File: src/rtl/bitstream_sng.sv
// Stochastic number generator: turns a WIDTH-bit probability into a unipolar bitstream
// over one full LFSR period. Optional second stream via macro SNG_DECORRELATE_EN.
module bitstream_sng #(
  parameter int WIDTH = 8
) (
  input  logic             clk,
  input  logic             n_rst,
  input  logic             start,
  input  logic             abort,
  input  logic [WIDTH-1:0] value,
  input  logic [WIDTH-1:0] seed,
`ifdef SNG_DECORRELATE_EN
  input  logic [WIDTH-1:0] value_b,
  output logic             y_b,
`endif
  output logic             busy,
  output logic             y,
  output logic             y_valid,
  output logic             last
);

  typedef enum logic {IDLE = 1'b0, RUN = 1'b1} state_t;

  // Tap masks for maximal-length Fibonacci LFSRs (bit i set = 1-based tap i+1).
  function automatic logic [WIDTH-1:0] tap_mask();
    logic [31:0] m;
    case (WIDTH)
      10:      m = 32'h0000_0240;
      12:      m = 32'h0000_0829;
      16:      m = 32'h0000_D008;
      default: m = 32'h0000_00B8;
    endcase
    return m[WIDTH-1:0];
  endfunction

  function automatic logic parity(input logic [WIDTH-1:0] x);
    return ^x;
  endfunction

`ifdef SNG_DECORRELATE_EN
  function automatic logic [WIDTH-1:0] bitrev(input logic [WIDTH-1:0] x);
    logic [WIDTH-1:0] r;
    for (int i = 0; i < WIDTH; i++) r[i] = x[WIDTH-1-i];
    return r;
  endfunction
`endif

  localparam logic [WIDTH-1:0] TAPS    = tap_mask();
  localparam logic [WIDTH-1:0] ONE     = {{(WIDTH-1){1'b0}}, 1'b1};
  localparam logic [WIDTH-1:0] CNT_END = {{(WIDTH-1){1'b1}}, 1'b0};

  state_t           state_r, state_s;
  logic [WIDTH-1:0] lfsr_r, lfsr_s;
  logic [WIDTH-1:0] cnt_r, cnt_s;
  logic [WIDTH-1:0] value_r, value_s;
  logic             y_r, y_s;
  logic             y_valid_r, y_valid_s;
  logic             last_r, last_s;
`ifdef SNG_DECORRELATE_EN
  logic [WIDTH-1:0] value_b_r, value_b_s;
  logic             y_b_r, y_b_s;
`endif

  // Next-state and next-output logic; abort wins over the final bit.
  always_comb begin
    state_s   = state_r;
    lfsr_s    = lfsr_r;
    cnt_s     = cnt_r;
    value_s   = value_r;
    y_s       = 1'b0;
    y_valid_s = 1'b0;
    last_s    = 1'b0;
`ifdef SNG_DECORRELATE_EN
    value_b_s = value_b_r;
    y_b_s     = 1'b0;
`endif
    case (state_r)
      IDLE: begin
        if (start) begin
          state_s = RUN;
          value_s = value;
          lfsr_s  = (seed == {WIDTH{1'b0}}) ? ONE : seed;
          cnt_s   = {WIDTH{1'b0}};
`ifdef SNG_DECORRELATE_EN
          value_b_s = value_b;
`endif
        end else begin
          state_s = IDLE;
        end
      end
      RUN: begin
        if (abort) begin
          state_s = IDLE;
        end else begin
          y_s       = (lfsr_r <= value_r);
          y_valid_s = 1'b1;
`ifdef SNG_DECORRELATE_EN
          y_b_s     = (bitrev(lfsr_r) <= value_b_r);
`endif
          lfsr_s    = {lfsr_r[WIDTH-2:0], parity(lfsr_r & TAPS)};
          cnt_s     = cnt_r + ONE;
          if (cnt_r == CNT_END) begin
            last_s  = 1'b1;
            state_s = IDLE;
          end else begin
            state_s = RUN;
          end
        end
      end
      default: state_s = IDLE;
    endcase
  end

  // State, datapath and output registers.
  always_ff @(posedge clk or negedge n_rst) begin
    if (!n_rst) begin
      state_r   <= IDLE;
      lfsr_r    <= ONE;
      cnt_r     <= {WIDTH{1'b0}};
      value_r   <= {WIDTH{1'b0}};
      y_r       <= 1'b0;
      y_valid_r <= 1'b0;
      last_r    <= 1'b0;
`ifdef SNG_DECORRELATE_EN
      value_b_r <= {WIDTH{1'b0}};
      y_b_r     <= 1'b0;
`endif
    end else begin
      state_r   <= state_s;
      lfsr_r    <= lfsr_s;
      cnt_r     <= cnt_s;
      value_r   <= value_s;
      y_r       <= y_s;
      y_valid_r <= y_valid_s;
      last_r    <= last_s;
`ifdef SNG_DECORRELATE_EN
      value_b_r <= value_b_s;
      y_b_r     <= y_b_s;
`endif
    end
  end

  assign busy    = (state_r == RUN);
  assign y       = y_r;
  assign y_valid = y_valid_r;
  assign last    = last_r;
`ifdef SNG_DECORRELATE_EN
  assign y_b     = y_b_r;
`endif

endmodule

File: config.mk
export PLATFORM = asap7
export DESIGN_NAME = bitstream_sng
export DESIGN_NICKNAME = d
export VERILOG_FILES = /design/src/rtl/bitstream_sng.sv
export SDC_FILE = /design/constraint.sdc
export NUM_CORES = 1
export LEC_CHECK = 0
export BUFFER_PORTS_ARGS = -buffer_cell BUFx3_ASAP7_75t_R
export CAP_MARGIN = 20
export CORE_ASPECT_RATIO = 0.7
export CORE_UTILIZATION = 50
export CORNER = BC
export DETAILED_ROUTE_END_ITERATION = 10
export HOLD_SLACK_MARGIN = 3.0
export PLACE_DENSITY = 0.82
export SLEW_MARGIN = 20
export SYNTH_ARGS = -nofsm -noshare
export SYNTH_HDL_FRONTEND = slang
export SYNTH_SLANG_ARGS = --single-unit
File: constraint.sdc
# times in ps, capacitances in fF
create_clock -name clk -period 155 [get_ports clk]
set_input_delay 15.5 -clock clk [delete_from_list [all_inputs] [get_ports clk]]
set_output_delay 15.5 -clock clk [all_outputs]
set_load 3 [all_outputs]
* After elaboration in Yosys (flattened, before gate mapping)
Index checks and enable logic that the tools add are counted.
** Storage, ports and cells
- Input bits :: 20
- Register bits :: 28
- Output and inout port bits :: 4
- Logic and storage cells :: 35
** Operators by class
- Reductions and logical operators :: 4
- Equal/unequal tests :: 3
- Add/sub/neg operators :: 1
- Mux-type cells :: 18
- $lt $le $gt $ge :: 1
- Bitwise operators :: 1
** Operators by type and width (count)
- two-way mux 8 bit :: 5
- one-hot mux 8 bit (2 select lines) :: 2
- two-way mux 1 bit :: 10
- adder 8 x 1 -> 8 bit, second input constant :: 1
- == test 8 bit, second input constant :: 1
- less-or-equal comparator 8 bit :: 1
- logical NOT 8 bit :: 1
- XOR reduction 8 bit :: 1
- != test 2 bit, second input constant :: 2
- AND reduction 2 bit :: 2
- one-hot mux 1 bit (2 select lines) :: 1
- inverter 1 bit :: 1

* Depth between registers and ports, before layout
Gate-level depths: netlist of run 1.
- Depth in word-level cells :: 4
- Depth in mapped cells :: 8
- Mapped depth without buffers :: 5

* Least setup slack after synthesis of run 1
No wires, ideal clock.
- Path type :: reg2reg
- From :: register cnt_r[0]
- To :: register cnt_r[6]
- Arrival time :: 157.9 ps
- Slack :: -17.5 ps
- Cell stages (with the launch flop) :: 6
- Path buffers :: 0
- Data required time :: 140.3 ps
- Cell sequence :: DFFASRHQNx1 -> OR3x1 -> OR2x2 -> OR3x1 -> OAI21x1 -> OA21x2
** Between the ends
- Word-level cells in the longest chain between the ends :: 3
** RTL lines
- start, declared :: RTL line 54 : logic [WIDTH-1:0] cnt_r, cnt_s;
- start signal, assigned :: RTL line 119 : cnt_r <= {WIDTH{1'b0}};
- start signal, assigned :: RTL line 131 : cnt_r <= cnt_s;
- adder 8 x 1 -> 8 bit :: RTL line 101 : cnt_s = cnt_r + ONE;
- two-way mux 8 bit :: RTL line 92 : if (abort) begin
- one-hot mux 8 bit (2 select lines) :: RTL line 77 : case (state_r)
No other way between the ends. The select of a mux whose other input is x is not followed.
A chain may end at the register's enable or synchronous reset.

* Worst setup path after layout of run 1
- From :: register state_r (netlist: busy)
- To :: register cnt_r[7]
** Between the ends
- Word-level cells in the longest chain between the ends :: 3
- Elaborated cells on any way between the ends :: 5
** RTL lines
- start, declared :: RTL line 52 : state_t state_r, state_s;
- start signal, assigned :: RTL line 129 : state_r <= state_s;
- inverter 1 bit (no line)
- != test 2 bit (no line)
- AND reduction 2 bit (no line)
Several ways; a longest one is shown, not always the timed one.

==> results by group, run 1 <==
Timing
  – Final period util: 103.8%
  – Slew of the pin with the lowest slew margin: 95.43 ps
  – Final Setup Violations: 13
  – Sum Neg Setup Slack: -43.98 ps
  – Final WS setup: -5.875 ps
  – Fmax: 6.216 GHz
  – Final hold viol count: 0
  – Slew HR: 70.18%
  – RSZ-0062 raised after global routing: yes
  – Final clock skew: 4.600 ps
  – Slew Limit Fails: 0
  – Minimum clock period: 160.9 ps

Detailed routing
  – DR DRC count: 0
  – Via density: 5.954
  – M4 wire length: 49 um
  – M3 routed WL: 227 um
  – DR pass1 iterations: 3
  – Wl on M2: 164 um
  – Initial DRC Count: 33
  – Vias: 1822
  – Routed len/inst: 1.497 um
  – Antenna Nets Post-Route: 0
  – Final wirelength: 458 um

Logic synthesis
  – Yosys reg bits: 28
  – Synth area leader: DFFASRHQNx1
  – Avg Cell Area, Syn: 0.1506 um2
  – Top cell type's share of synthesized area: 44.88%
  – Seq/Total Area, Yosys: 44.88%
  – Mapped Area: 23.65 um2
  – Mapped Cells: 157
  – Yosys Warn Count: 1
  – Synth area leaders: DFFASRHQNx1 45%, OA211x2 5.4%, AO21x1 4.8%
  – Post-synthesis cell type count: 33

Place
  – PortBufs: 23
  – Hpwl dp: 328.5 um
  – Routability cong.: 0.5275
  – Setup WS pre-CTS: -5.173 ps

CTS
  – CTS root buf: BUFx2
  – CTS tree: built
  – H-tree levels: 1
  – CTS max path bufs: 2
  – Cts bufs inserted: 3
  – Clk slew on worst S/H paths: 35 ps
  – Clk sinks: 28
  – Worst-skew pair later-pin latency: 39 ps

Setup path
  – R2R depth: 6
  – Critical path startpoint category: flip-flop
  – Critical Path End Type: flip-flop
  – Crit path DAT: 187 ps
  – Critical Path RT: 182 ps
  – RR Endpoint: cnt_r[7]
  – Setup CP Type: flip-flop to flip-flop
  – CP Max Fanout: 5
  – Reg-to-reg slack, setup: -6 ps
  – Reg2reg start: busy

Worst hold path
  – Hold Crit Class: primary input to asynchronous set/reset pin

Finish
  – Most common cell after layout, fill and taps aside: BUFx3
  – Diode count: 0
  – Final nets: 285
  – Most frequent cells in the layout: 52 x BUFx3, 28 x DFFASRHQNx1, 28 x TIEHIx1, 28 x BUFx2, 15 x INVx1
  – Share of cells above drive strength 1: 48.11%
  – Area Growth Syn to Fin: 39.02%

Global route
  – Vias in the first global route: 1696
  – Pin count of the biggest net entering global routing: 29
  – Grt ovf: 0
  – First-pass GRT wire length: 763 um
  – Total track usage: 7.726%

Die
  – Die Footprint: 79.23 um2
  – Die height: 7.753 um
  – Initial Utilization: 51.15%
  – Die width: 10.22 um
  – Core Region: 46.23 um2
  – Rows: 21
  – # IOs: 24

Outcome
  – Status: finished with violations
  – Failing checks: negative setup slack

Power
  – Internal: 688.9 uW
  – PwrDens: 32030 nW/um2
  – Pleak: 17.58 nW
  – Power share of the sequential group: 35.4%
  – Clk network pwr share: 12.9%
  – Sw Ratio: 34.58%
  – Combinational Power Share: 51.7%
  – P_sw: 364.1 uW
  – Tot Pwr: 1.053 mW
  – Max VDD drop: 9636 uV

Job
  – Max-Cap Viols: 0
## timing repair
| item | 4_1_cts | 5_1_grt |
|---|---|---|
| endpoints found under the hold margin | 42 | 1 |
| setup buffers | 4 | 2 |
| endpoints found under the setup margin | 9 | 16 |
| resized for setup | 6 | 3 |
| gates cloned | 1 | 0 |
| hold buffers | 24 | 1 |
| pin swaps | 11 | 5 |
## cells in the mapped netlist, drive strengths merged
cell and n:
AO21 14, NAND2 10, OR2 3, OA22 2, DFFASRHQN 28, AND2 6
INV 17, AO211 1, AOI221 1, TIEHI 1, OAI21 5, OR4 3
AOI22 1, AND4 1, XNOR2 4, OA21 4, AO32 1, OR3 11
OR5 1, BUF 7, XOR2 4, OA221 1, NOR2 12, OA211 11
AOI21 7, AO221 1
## per-layer routing
layer,track usage (%),part of all wire (%)
M7,0,0
M6,0,0
M5,2.386,3.7
M4,2.419,11
M3,15.71,50
M2,17.37,36
## final cells by class
type	count	area, um2
clock buffers	4	0.3937
fillers	214	13.36
inverters	17	0.8456
multi-input cells	105	11.47
flip-flops and latches	28	10.61
well taps	42	1.225
tie cells	28	1.225
repair buffers	82	7.100
## flip-flops by register name (all words and copies together), names as in the netlist
| name | cells |
|---|---|
| lfsr_r | 8 |
| busy | 1 |
| last | 1 |
| y_valid | 1 |
| y | 1 |
| cnt_r | 8 |
| value_r | 8 |
## power groups by stage
stage	clock network, mW	registers (mW)	logic [mW]
6_report	0.136	0.372	0.545
4_1_cts	0.136	0.373	0.539
3_5_place_dp	0	0.381	0.505
3_3_place_gp	0	0.378	0.499
5_1_grt	0.143	0.377	0.566
2_1_floorplan	0	0.407	0.343
## worst max path at each step
stage | startpoint | to | cells past startpoint
after global routing | busy | lfsr_r[4] | 5
after global placement | value_r[2] | y | 5
after detailed placement | value_r[2] | y | 5
final | busy | cnt_r[7] | 6
after floorplan | cnt_r[0] | cnt_r[6] | 5
after CTS | busy | lfsr_r[4] | 5
## worst max-delay path, cell delays in order (launching register included)
cell,delay [ps]
DFFASRHQNx1,54
OR2x2,29
INVx5,11
BUFx6f,15
OA21x2,16
OR3x1,10
AND2x2,14
## cell families after synthesis
kind of cell	count (synthesis)	share of synthesized area (%)
buf+inv	24	6.782
simple gates	47	18.62
compound gates	49	24.11
xor+xnor	8	5.425
flops	28	44.88
other cells	1	0.1850
## metrics by stage
stage	cells	hold WS, ps	utilization (%)	area [um2]
2_1_floorplan	184	-10.29	-	24.90
3_3_place_gp	270	23.47	64.40	29.77
3_5_place_dp	270	23.39	64.40	29.77
4_1_cts	303	3.047	70.39	32.54
5_1_grt	306	6.118	71.11	32.88
6_report	306	3.655	71.11	32.88
Note: power is estimated with default switching activity, not from simulation.
==> inputs of run 2 (changes only) <==
--- a/config.mk
+++ b/config.mk
@@ -10,9 +10,11 @@
 export CORE_ASPECT_RATIO = 0.7
 export CORE_UTILIZATION = 50
 export CORNER = BC
+export CTS_CLUSTER_SIZE = 10
 export DETAILED_ROUTE_END_ITERATION = 10
 export HOLD_SLACK_MARGIN = 3.0
 export PLACE_DENSITY = 0.82
+export SETUP_SLACK_MARGIN = 20.0
 export SLEW_MARGIN = 20
 export SYNTH_ARGS = -nofsm -noshare
 export SYNTH_HDL_FRONTEND = slang
==> results by group, run 2 (same netlist as run 1, synthesis figures left out) <==
Outcome
  – Status: finished with violations (unchanged)
  – Failing checks: negative setup slack (unchanged)

Setup path
  – Critical path startpoint category: flip-flop (unchanged)
  – Reg-to-reg slack, setup: -6 ps (about the same)
  – Crit path DAT: 191 ps (was 187 ps)
  – Top cell family by delay on the critical path: compound AO/OA/AOI/OAI gates (was flip-flops)
  – Critical Path RT: 185 ps (was 182 ps)
  – Worst Path Buf+Inv: 0 (was 2)
  – Critical Path End Type: flip-flop (unchanged)
  – Setup CP Type: flip-flop to flip-flop (unchanged)
  – Max stage delay cell, worst path: DFFASRHQNx1 (unchanged)
  – Most used cell, CP: OA211x2
  – CP cell instances: XNOR2x2 -> OA211x2 -> AOI221x1 -> OR3x1 -> OA211x2 (was OR2x2 -> INVx5 -> BUFx6f -> OA21x2 -> OR3x1 -> AND2x2)
  – CP Max Fanout: 2 (was 5)
  – Max incr delay on CP: 52 ps (was 54 ps)

Job
  – Max-Cap Viols: 0 (unchanged)

Detailed routing
  – Vias: 1910 (was 1822)
  – Routed len/inst: 1.566 um (was 1.497 um)
  – Final wirelength: 498 um (was 458 um)
  – Initial DRC Count: 27 (was 33)
  – DR DRC count: 0 (unchanged)
  – Via density: 6.006 (was 5.954)
  – M4 wire length: 55 um (was 49 um)
  – M3 routed WL: 230 um (was 227 um)
  – Antenna Nets Post-Route: 0 (unchanged)
  – DR pass1 iterations: 2 (was 3)
  – Wl on M2: 200 um (was 164 um)

Die
  – # IOs: 24 (unchanged)
  – Die width: 10.22 um (unchanged)
  – Die Footprint: 79.23 um2 (unchanged)
  – Die height: 7.753 um (unchanged)
  – Initial Utilization: 51.15% (unchanged)
  – Core Region: 46.23 um2 (unchanged)
  – Rows: 21 (unchanged)

Timing
  – Final Setup Violations: 11 (was 13)
  – RSZ-0062 raised after global routing: yes (unchanged)
  – Minimum clock period: 160.9 ps (about the same)
  – Slew of the pin with the lowest slew margin: 91.77 ps (was 95.43 ps)
  – Fmax: 6.217 GHz (was 6.216 GHz)
  – WHS: 4.458 ps (was 3.655 ps)
  – Final period util: 103.8% (about the same)
  – Final clock skew: 4.281 ps (was 4.600 ps)
  – Slew HR: 71.32% (was 70.18%)
  – Final WS setup: -5.858 ps (was -5.875 ps)
  – Final hold viol count: 0 (unchanged)
  – Slew Limit Fails: 0 (unchanged)

Power
  – Tot Pwr: 1.128 mW (was 1.053 mW)
  – Max VDD drop: 9971 uV (was 9636 uV)
  – PwrDens: 32410 nW/um2 (was 32030 nW/um2)
  – Pleak: 19.35 nW (was 17.58 nW)

Place
  – Setup WS pre-CTS: -1.573 ps (was -5.173 ps)
  – Hpwl dp: 336.4 um (was 328.5 um)
  – Dpl cells: 275 (was 270)
  – Routability cong.: 0.5208 (was 0.5275)
  – PortBufs: 23 (unchanged)

CTS
  – CTS tree: built (unchanged)
  – H-tree levels: 1 (unchanged)
  – Clk sinks: 28 (unchanged)
  – Cts bufs inserted: 3 (unchanged)
  – Worst-skew pair later-pin latency: 39 ps (about the same)
  – CTS max path bufs: 2 (unchanged)
  – CTS root buf: BUFx2 (unchanged)
  – Clk slew on worst S/H paths: 37 ps (was 35 ps)

Finish
  – Final nets: 297 (was 285)
  – Fin cells: 318 (was 306)
  – Largest regs: cnt_r: 8 flops, lfsr_r: 8 flops, value_r: 8 flops (unchanged)
  – Most frequent cells in the layout: 59 x BUFx3, 29 x BUFx2, 28 x DFFASRHQNx1, 28 x TIEHIx1, 15 x INVx1 (was 52 x BUFx3, 28 x DFFASRHQNx1, 28 x TIEHIx1, 28 x BUFx2, 15 x INVx1)
  – Share of cells above drive strength 1: 52.90% (was 48.11%)
  – Diode count: 0 (unchanged)
  – Area Growth Syn to Fin: 47.10% (was 39.02%)
  – Most common cell after layout, fill and taps aside: BUFx3 (unchanged)

Global route
  – Vias in the first global route: 1708 (was 1696)
  – Total track usage: 7.647% (was 7.726%)
  – Pin count of the biggest net entering global routing: 29 (unchanged)
  – Grt ovf: 0 (unchanged)
  – First-pass GRT wire length: 779 um (was 763 um)

Worst hold path
  – Hold Crit Class: primary input to asynchronous set/reset pin (unchanged)
run 2: cell types whose count changed in the layout (fill, tap and decap cells not counted), sizes merged:
cell / delta
BUF: +10
INV: +1
NOR2: +1
run 2: stage by stage:
step | TNS, ps | util, % | area, um2
finish | -36.47 | 75.24 | 34.79
CTS | -16.50 | 73.29 | 33.88
floorplan | -126.3 | - | 25.27
detailed placement | -1.573 | 65.47 | 30.27
global placement | 0 | 65.47 | 30.27
global route | -85.66 | 75.24 | 34.79
run 2: path summary, 6_finish.rpt:
| kind | from | endpoint | cells after the start |
|---|---|---|---|
| setup reg to reg | value_r[3] | y | 5 |
| hold reg to reg | cnt_r[6] | cnt_r[6] | 2 |
| min in group clk | value[3] | value_r[3] | 4 |
| hold / removal | n_rst | y_valid | 3 |
| setup / recovery | value_r[3] | y | 5 |
| max in group asynchronous | n_rst | lfsr_r[0] | 3 |
run 2: where the power goes:
part           internal, mW  total, mW  leakage (nW)  switching, mW
logic                 0.365      0.612          15.9          0.247
clock network        0.0558      0.137         0.283         0.0814
registers             0.313      0.378          3.16         0.0654
total                 0.734       1.13          19.3          0.394
run 2: worst min-delay path: stages:
cell and delay [ps]:
BUFx2 10, BUFx3 11, BUFx2 40
run 2: final cells by class:
cell class,count,area (um2)
repair buffers,92,8.311
repair inverters,1,0.05832
flip-flops and latches,28,10.61
fillers,243,11.45
inverters,17,0.8311
well taps,42,1.225
clock buffers,4,0.3937
tie cells,28,1.225
multi-input cells,106,12.13
run 2: timing repair:
| action | CTS | global route |
|---|---|---|
| setup buffers | 8 | 1 |
| cloned | 3 | 1 |
| endpoints found under the setup margin | 25 | 28 |
| hold endpoints to repair | 44 | 0 |
| resized for setup | 11 | 13 |
| pin swaps | 17 | 8 |
| hold buffers | 26 | 0 |
run 2: metal layers:
layer	part of all wire, %	up-vias	global-route usage (%)
M2	40	1034	19.41
M6	0	0	0
M1	-	751	-
M5	2.4	0	1.942
M7	0	-	0
M4	11	14	2.524
M3	46	111	13.86
==> inputs of run 3 (changes only) <==
--- a/config.mk
+++ b/config.mk
@@ -7,7 +7,7 @@
 export LEC_CHECK = 0
 export BUFFER_PORTS_ARGS = -buffer_cell BUFx3_ASAP7_75t_R
 export CAP_MARGIN = 20
-export CORE_ASPECT_RATIO = 0.7
+export CORE_ASPECT_RATIO = 0.8
 export CORE_UTILIZATION = 50
 export CORNER = BC
 export CTS_CLUSTER_SIZE = 10
==> constraint.sdc (replaced) <==
# times in ps, capacitances in fF
create_clock -name clk -period 130 [get_ports clk]
set_input_delay 13 -clock clk [delete_from_list [all_inputs] [get_ports clk]]
set_output_delay 13 -clock clk [all_outputs]
set_load 3 [all_outputs]
==> results by group, run 3 (same netlist as run 1, synthesis figures left out) <==
Outcome
  – Status: finished with violations (unchanged)
  – Failing checks: negative setup slack (unchanged)

Detailed routing
  – Vias: 1970 (was 1910)
  – DR DRC count: 0 (unchanged)
  – M3 routed WL: 265 um (was 230 um)
  – Final wirelength: 523 um (was 498 um)
  – Wl on M2: 183 um (was 200 um)
  – Antenna Nets Post-Route: 0 (unchanged)
  – Via density: 6.043 (was 6.006)
  – M4 wire length: 63 um (was 55 um)
  – DR pass1 iterations: 2 (unchanged)
  – Routed len/inst: 1.604 um (was 1.566 um)
  – Initial DRC Count: 38 (was 27)

CTS
  – CTS root buf: BUFx2 (unchanged)
  – Cts bufs inserted: 3 (unchanged)
  – CTS tree: built (unchanged)
  – CTS max path bufs: 2 (unchanged)
  – Clk slew on worst S/H paths: 36 ps (was 37 ps)
  – H-tree levels: 1 (unchanged)
  – Clk sinks: 28 (unchanged)
  – Worst-skew pair later-pin latency: 39 ps (about the same)

Die
  – Initial Utilization: 52.29% (was 51.15%)
  – Rows: 22 (was 21)
  – Die Footprint: 78.98 um2 (was 79.23 um2)
  – Die width: 9.689 um (was 10.22 um)
  – Core Region: 45.23 um2 (was 46.23 um2)
  – # IOs: 24 (unchanged)
  – Die height: 8.151 um (was 7.753 um)

Global route
  – Total track usage: 8.336% (was 7.647%)
  – Grt ovf: 0 (unchanged)
  – Vias in the first global route: 1899 (was 1708)
  – First-pass GRT wire length: 833 um (was 779 um)
  – Pin count of the biggest net entering global routing: 29 (unchanged)

Place
  – Area after DPL: 30.88 um2 (was 30.27 um2)
  – Hpwl dp: 342.7 um (was 336.4 um)
  – PortBufs: 23 (unchanged)
  – Routability cong.: 0.5542 (was 0.5208)

Setup path
  – Setup CP Type: flip-flop to flip-flop (unchanged)
  – CP cell instances: XOR2x2 -> OR5x1 -> OR3x1 -> OA211x2 (was XNOR2x2 -> OA211x2 -> AOI221x1 -> OR3x1 -> OA211x2)
  – Setup crit start: value_r[6] (was value_r[3])
  – CP Max Fanout: 3 (was 2)
  – Top cell family by delay on the critical path: flip-flops (was compound AO/OA/AOI/OAI gates)
  – R2R depth: 4 (was 5)
  – CP Capture Point: y (unchanged)
  – Critical Path RT: 172 ps (was 185 ps)
  – Crit path DAT: 204 ps (was 191 ps)
  – Critical path startpoint category: flip-flop (unchanged)
  – Reg2reg start: value_r[6] (was value_r[3])
  – Critical Path End Type: flip-flop (unchanged)
  – Max stage delay cell, worst path: DFFASRHQNx1 (unchanged)
  – RR Endpoint: y (unchanged)
  – Reg-to-reg slack, setup: -33 ps (was -6 ps)
  – Instance count on the critical path: 4 (was 5)
  – Max incr delay on CP: 59 ps (was 52 ps)
  – Worst Path Buf+Inv: 0 (unchanged)

Timing
  – Fmax: 6.142 GHz (was 6.217 GHz)
  – Slew of the pin with the lowest slew margin: 93.83 ps (was 91.77 ps)
  – Final WS setup: -32.82 ps (was -5.858 ps)
  – Final Setup Violations: 28 (was 11)
  – Sum Neg Setup Slack: -580.6 ps (was -36.47 ps)
  – Slew HR: 70.68% (was 71.32%)
  – Minimum clock period: 162.8 ps (was 160.9 ps)
  – Slew Limit Fails: 0 (unchanged)
  – Final period util: 125.2% (was 103.8%)
  – Final clock skew: 3.518 ps (was 4.281 ps)
  – Final hold viol count: 0 (unchanged)
  – RSZ-0062 raised after global routing: yes (unchanged)

Finish
  – Most frequent cells in the layout: 63 x BUFx3, 29 x BUFx2, 28 x DFFASRHQNx1, 28 x TIEHIx1, 15 x INVx1 (was 59 x BUFx3, 29 x BUFx2, 28 x DFFASRHQNx1, 28 x TIEHIx1, 15 x INVx1)
  – Final core occ: 78.53% (was 75.24%)
  – Largest regs: cnt_r: 8 flops, lfsr_r: 8 flops, value_r: 8 flops (unchanged)
  – Final Cell Area: 35.52 um2 (was 34.79 um2)
  – Final nets: 303 (was 297)
  – Share of cells above drive strength 1: 54.26% (was 52.90%)
  – Area Growth Syn to Fin: 50.18% (was 47.10%)
  – Diode count: 0 (unchanged)
  – Most common cell after layout, fill and taps aside: BUFx3 (unchanged)
  – Filler cell count: 200 (was 243)

Power
  – Sw Ratio: 34.90% (was 34.91%)
  – Power share of the sequential group: 32.7% (was 33.5%)
  – P_sw: 478.6 uW (was 393.7 uW)
  – Internal: 892.5 uW (was 733.9 uW)
  – PwrDens: 38600 nW/um2 (was 32410 nW/um2)
  – Max VDD drop: 12570 uV (was 9971 uV)
  – Combinational Power Share: 55.2% (was 54.3%)
  – Clk network pwr share: 12.1% (was 12.2%)
  – Pleak: 19.89 nW (was 19.35 nW)

Job
  – Max-Cap Viols: 0 (unchanged)

Worst hold path
  – Hold Crit Class: primary input to asynchronous set/reset pin (unchanged)
run 3: layout make-up:
class / count / area [um2] / area share, %
clock buffer: 4 / 0.3937 / 1.108
multi-input combinational: 106 / 12.15 / 34.20
tie: 28 / 1.225 / 3.448
tap: 44 / 1.283 / 3.612
sequential: 28 / 10.61 / 29.88
inverter: 17 / 0.8165 / 2.299
timing repair buffer: 99 / 9.040 / 25.45
run 3: what timing repair did:
item / CTS / global route
pin swaps: 19 / 7
hold buffers: 25 / 0
cloned: 3 / 0
endpoints found under the hold margin: 43 / 0
endpoints found under the setup margin: 32 / 32
setup buffers: 8 / 4
gates resized for setup: 11 / 13
run 3: worst min-delay path by stage:
| stage | slack, ps | to | cells after the start |
|---|---|---|---|
| after global placement | 21 | lfsr_r[1] | 1 |
| after CTS | 5 | value_r[1] | 3 |
| after global routing | 4 | lfsr_r[1] | 3 |
| after floorplan | -13 | lfsr_r[0] | 0 |
| final | 0.8 | lfsr_r[1] | 3 |
| after detailed placement | 20 | lfsr_r[1] | 1 |
run 3: power by group through the flow:
stage | Sequential, mW | Clock [mW] | Combinational (mW)
2_1_floorplan | 0.486 | 0 | 0.420
3_3_place_gp | 0.454 | 0 | 0.634
3_5_place_dp | 0.457 | 0 | 0.640
4_1_cts | 0.444 | 0.164 | 0.717
5_1_grt | 0.453 | 0.172 | 0.781
6_report | 0.448 | 0.166 | 0.757
run 3: worst reg2reg max path: stages, from the launching register on:
cell	delay, ps
DFFASRHQNx1	59
XOR2x2	27
OR5x1	32
OR3x1	20
OA211x2	25
run 3: through the flow:
step / power, mW / worst slack, ps / instances / hold WS [ps]
2_1_floorplan: 0.9061 / -40.42 / 184 / -12.79
3_3_place_gp: 1.088 / -26.83 / 282 / 21.09
3_5_place_dp: 1.097 / -30.98 / 282 / 20.41
4_1_cts: 1.324 / -29.31 / 322 / 4.918
5_1_grt: 1.406 / -34.31 / 326 / 4.030
6_report: 1.371 / -32.82 / 326 / 0.8028
run 3: layer usage:
layer / vias to the layer above / track usage [%] / share of wire (%)
M1: 763 / - / -
M5: 0 / 1.729 / 2.1
M6: 0 / 0 / 0
M2: 1059 / 18.78 / 35
M7: - / 0 / 0
M4: 11 / 2.836 / 12
M3: 137 / 17.27 / 51
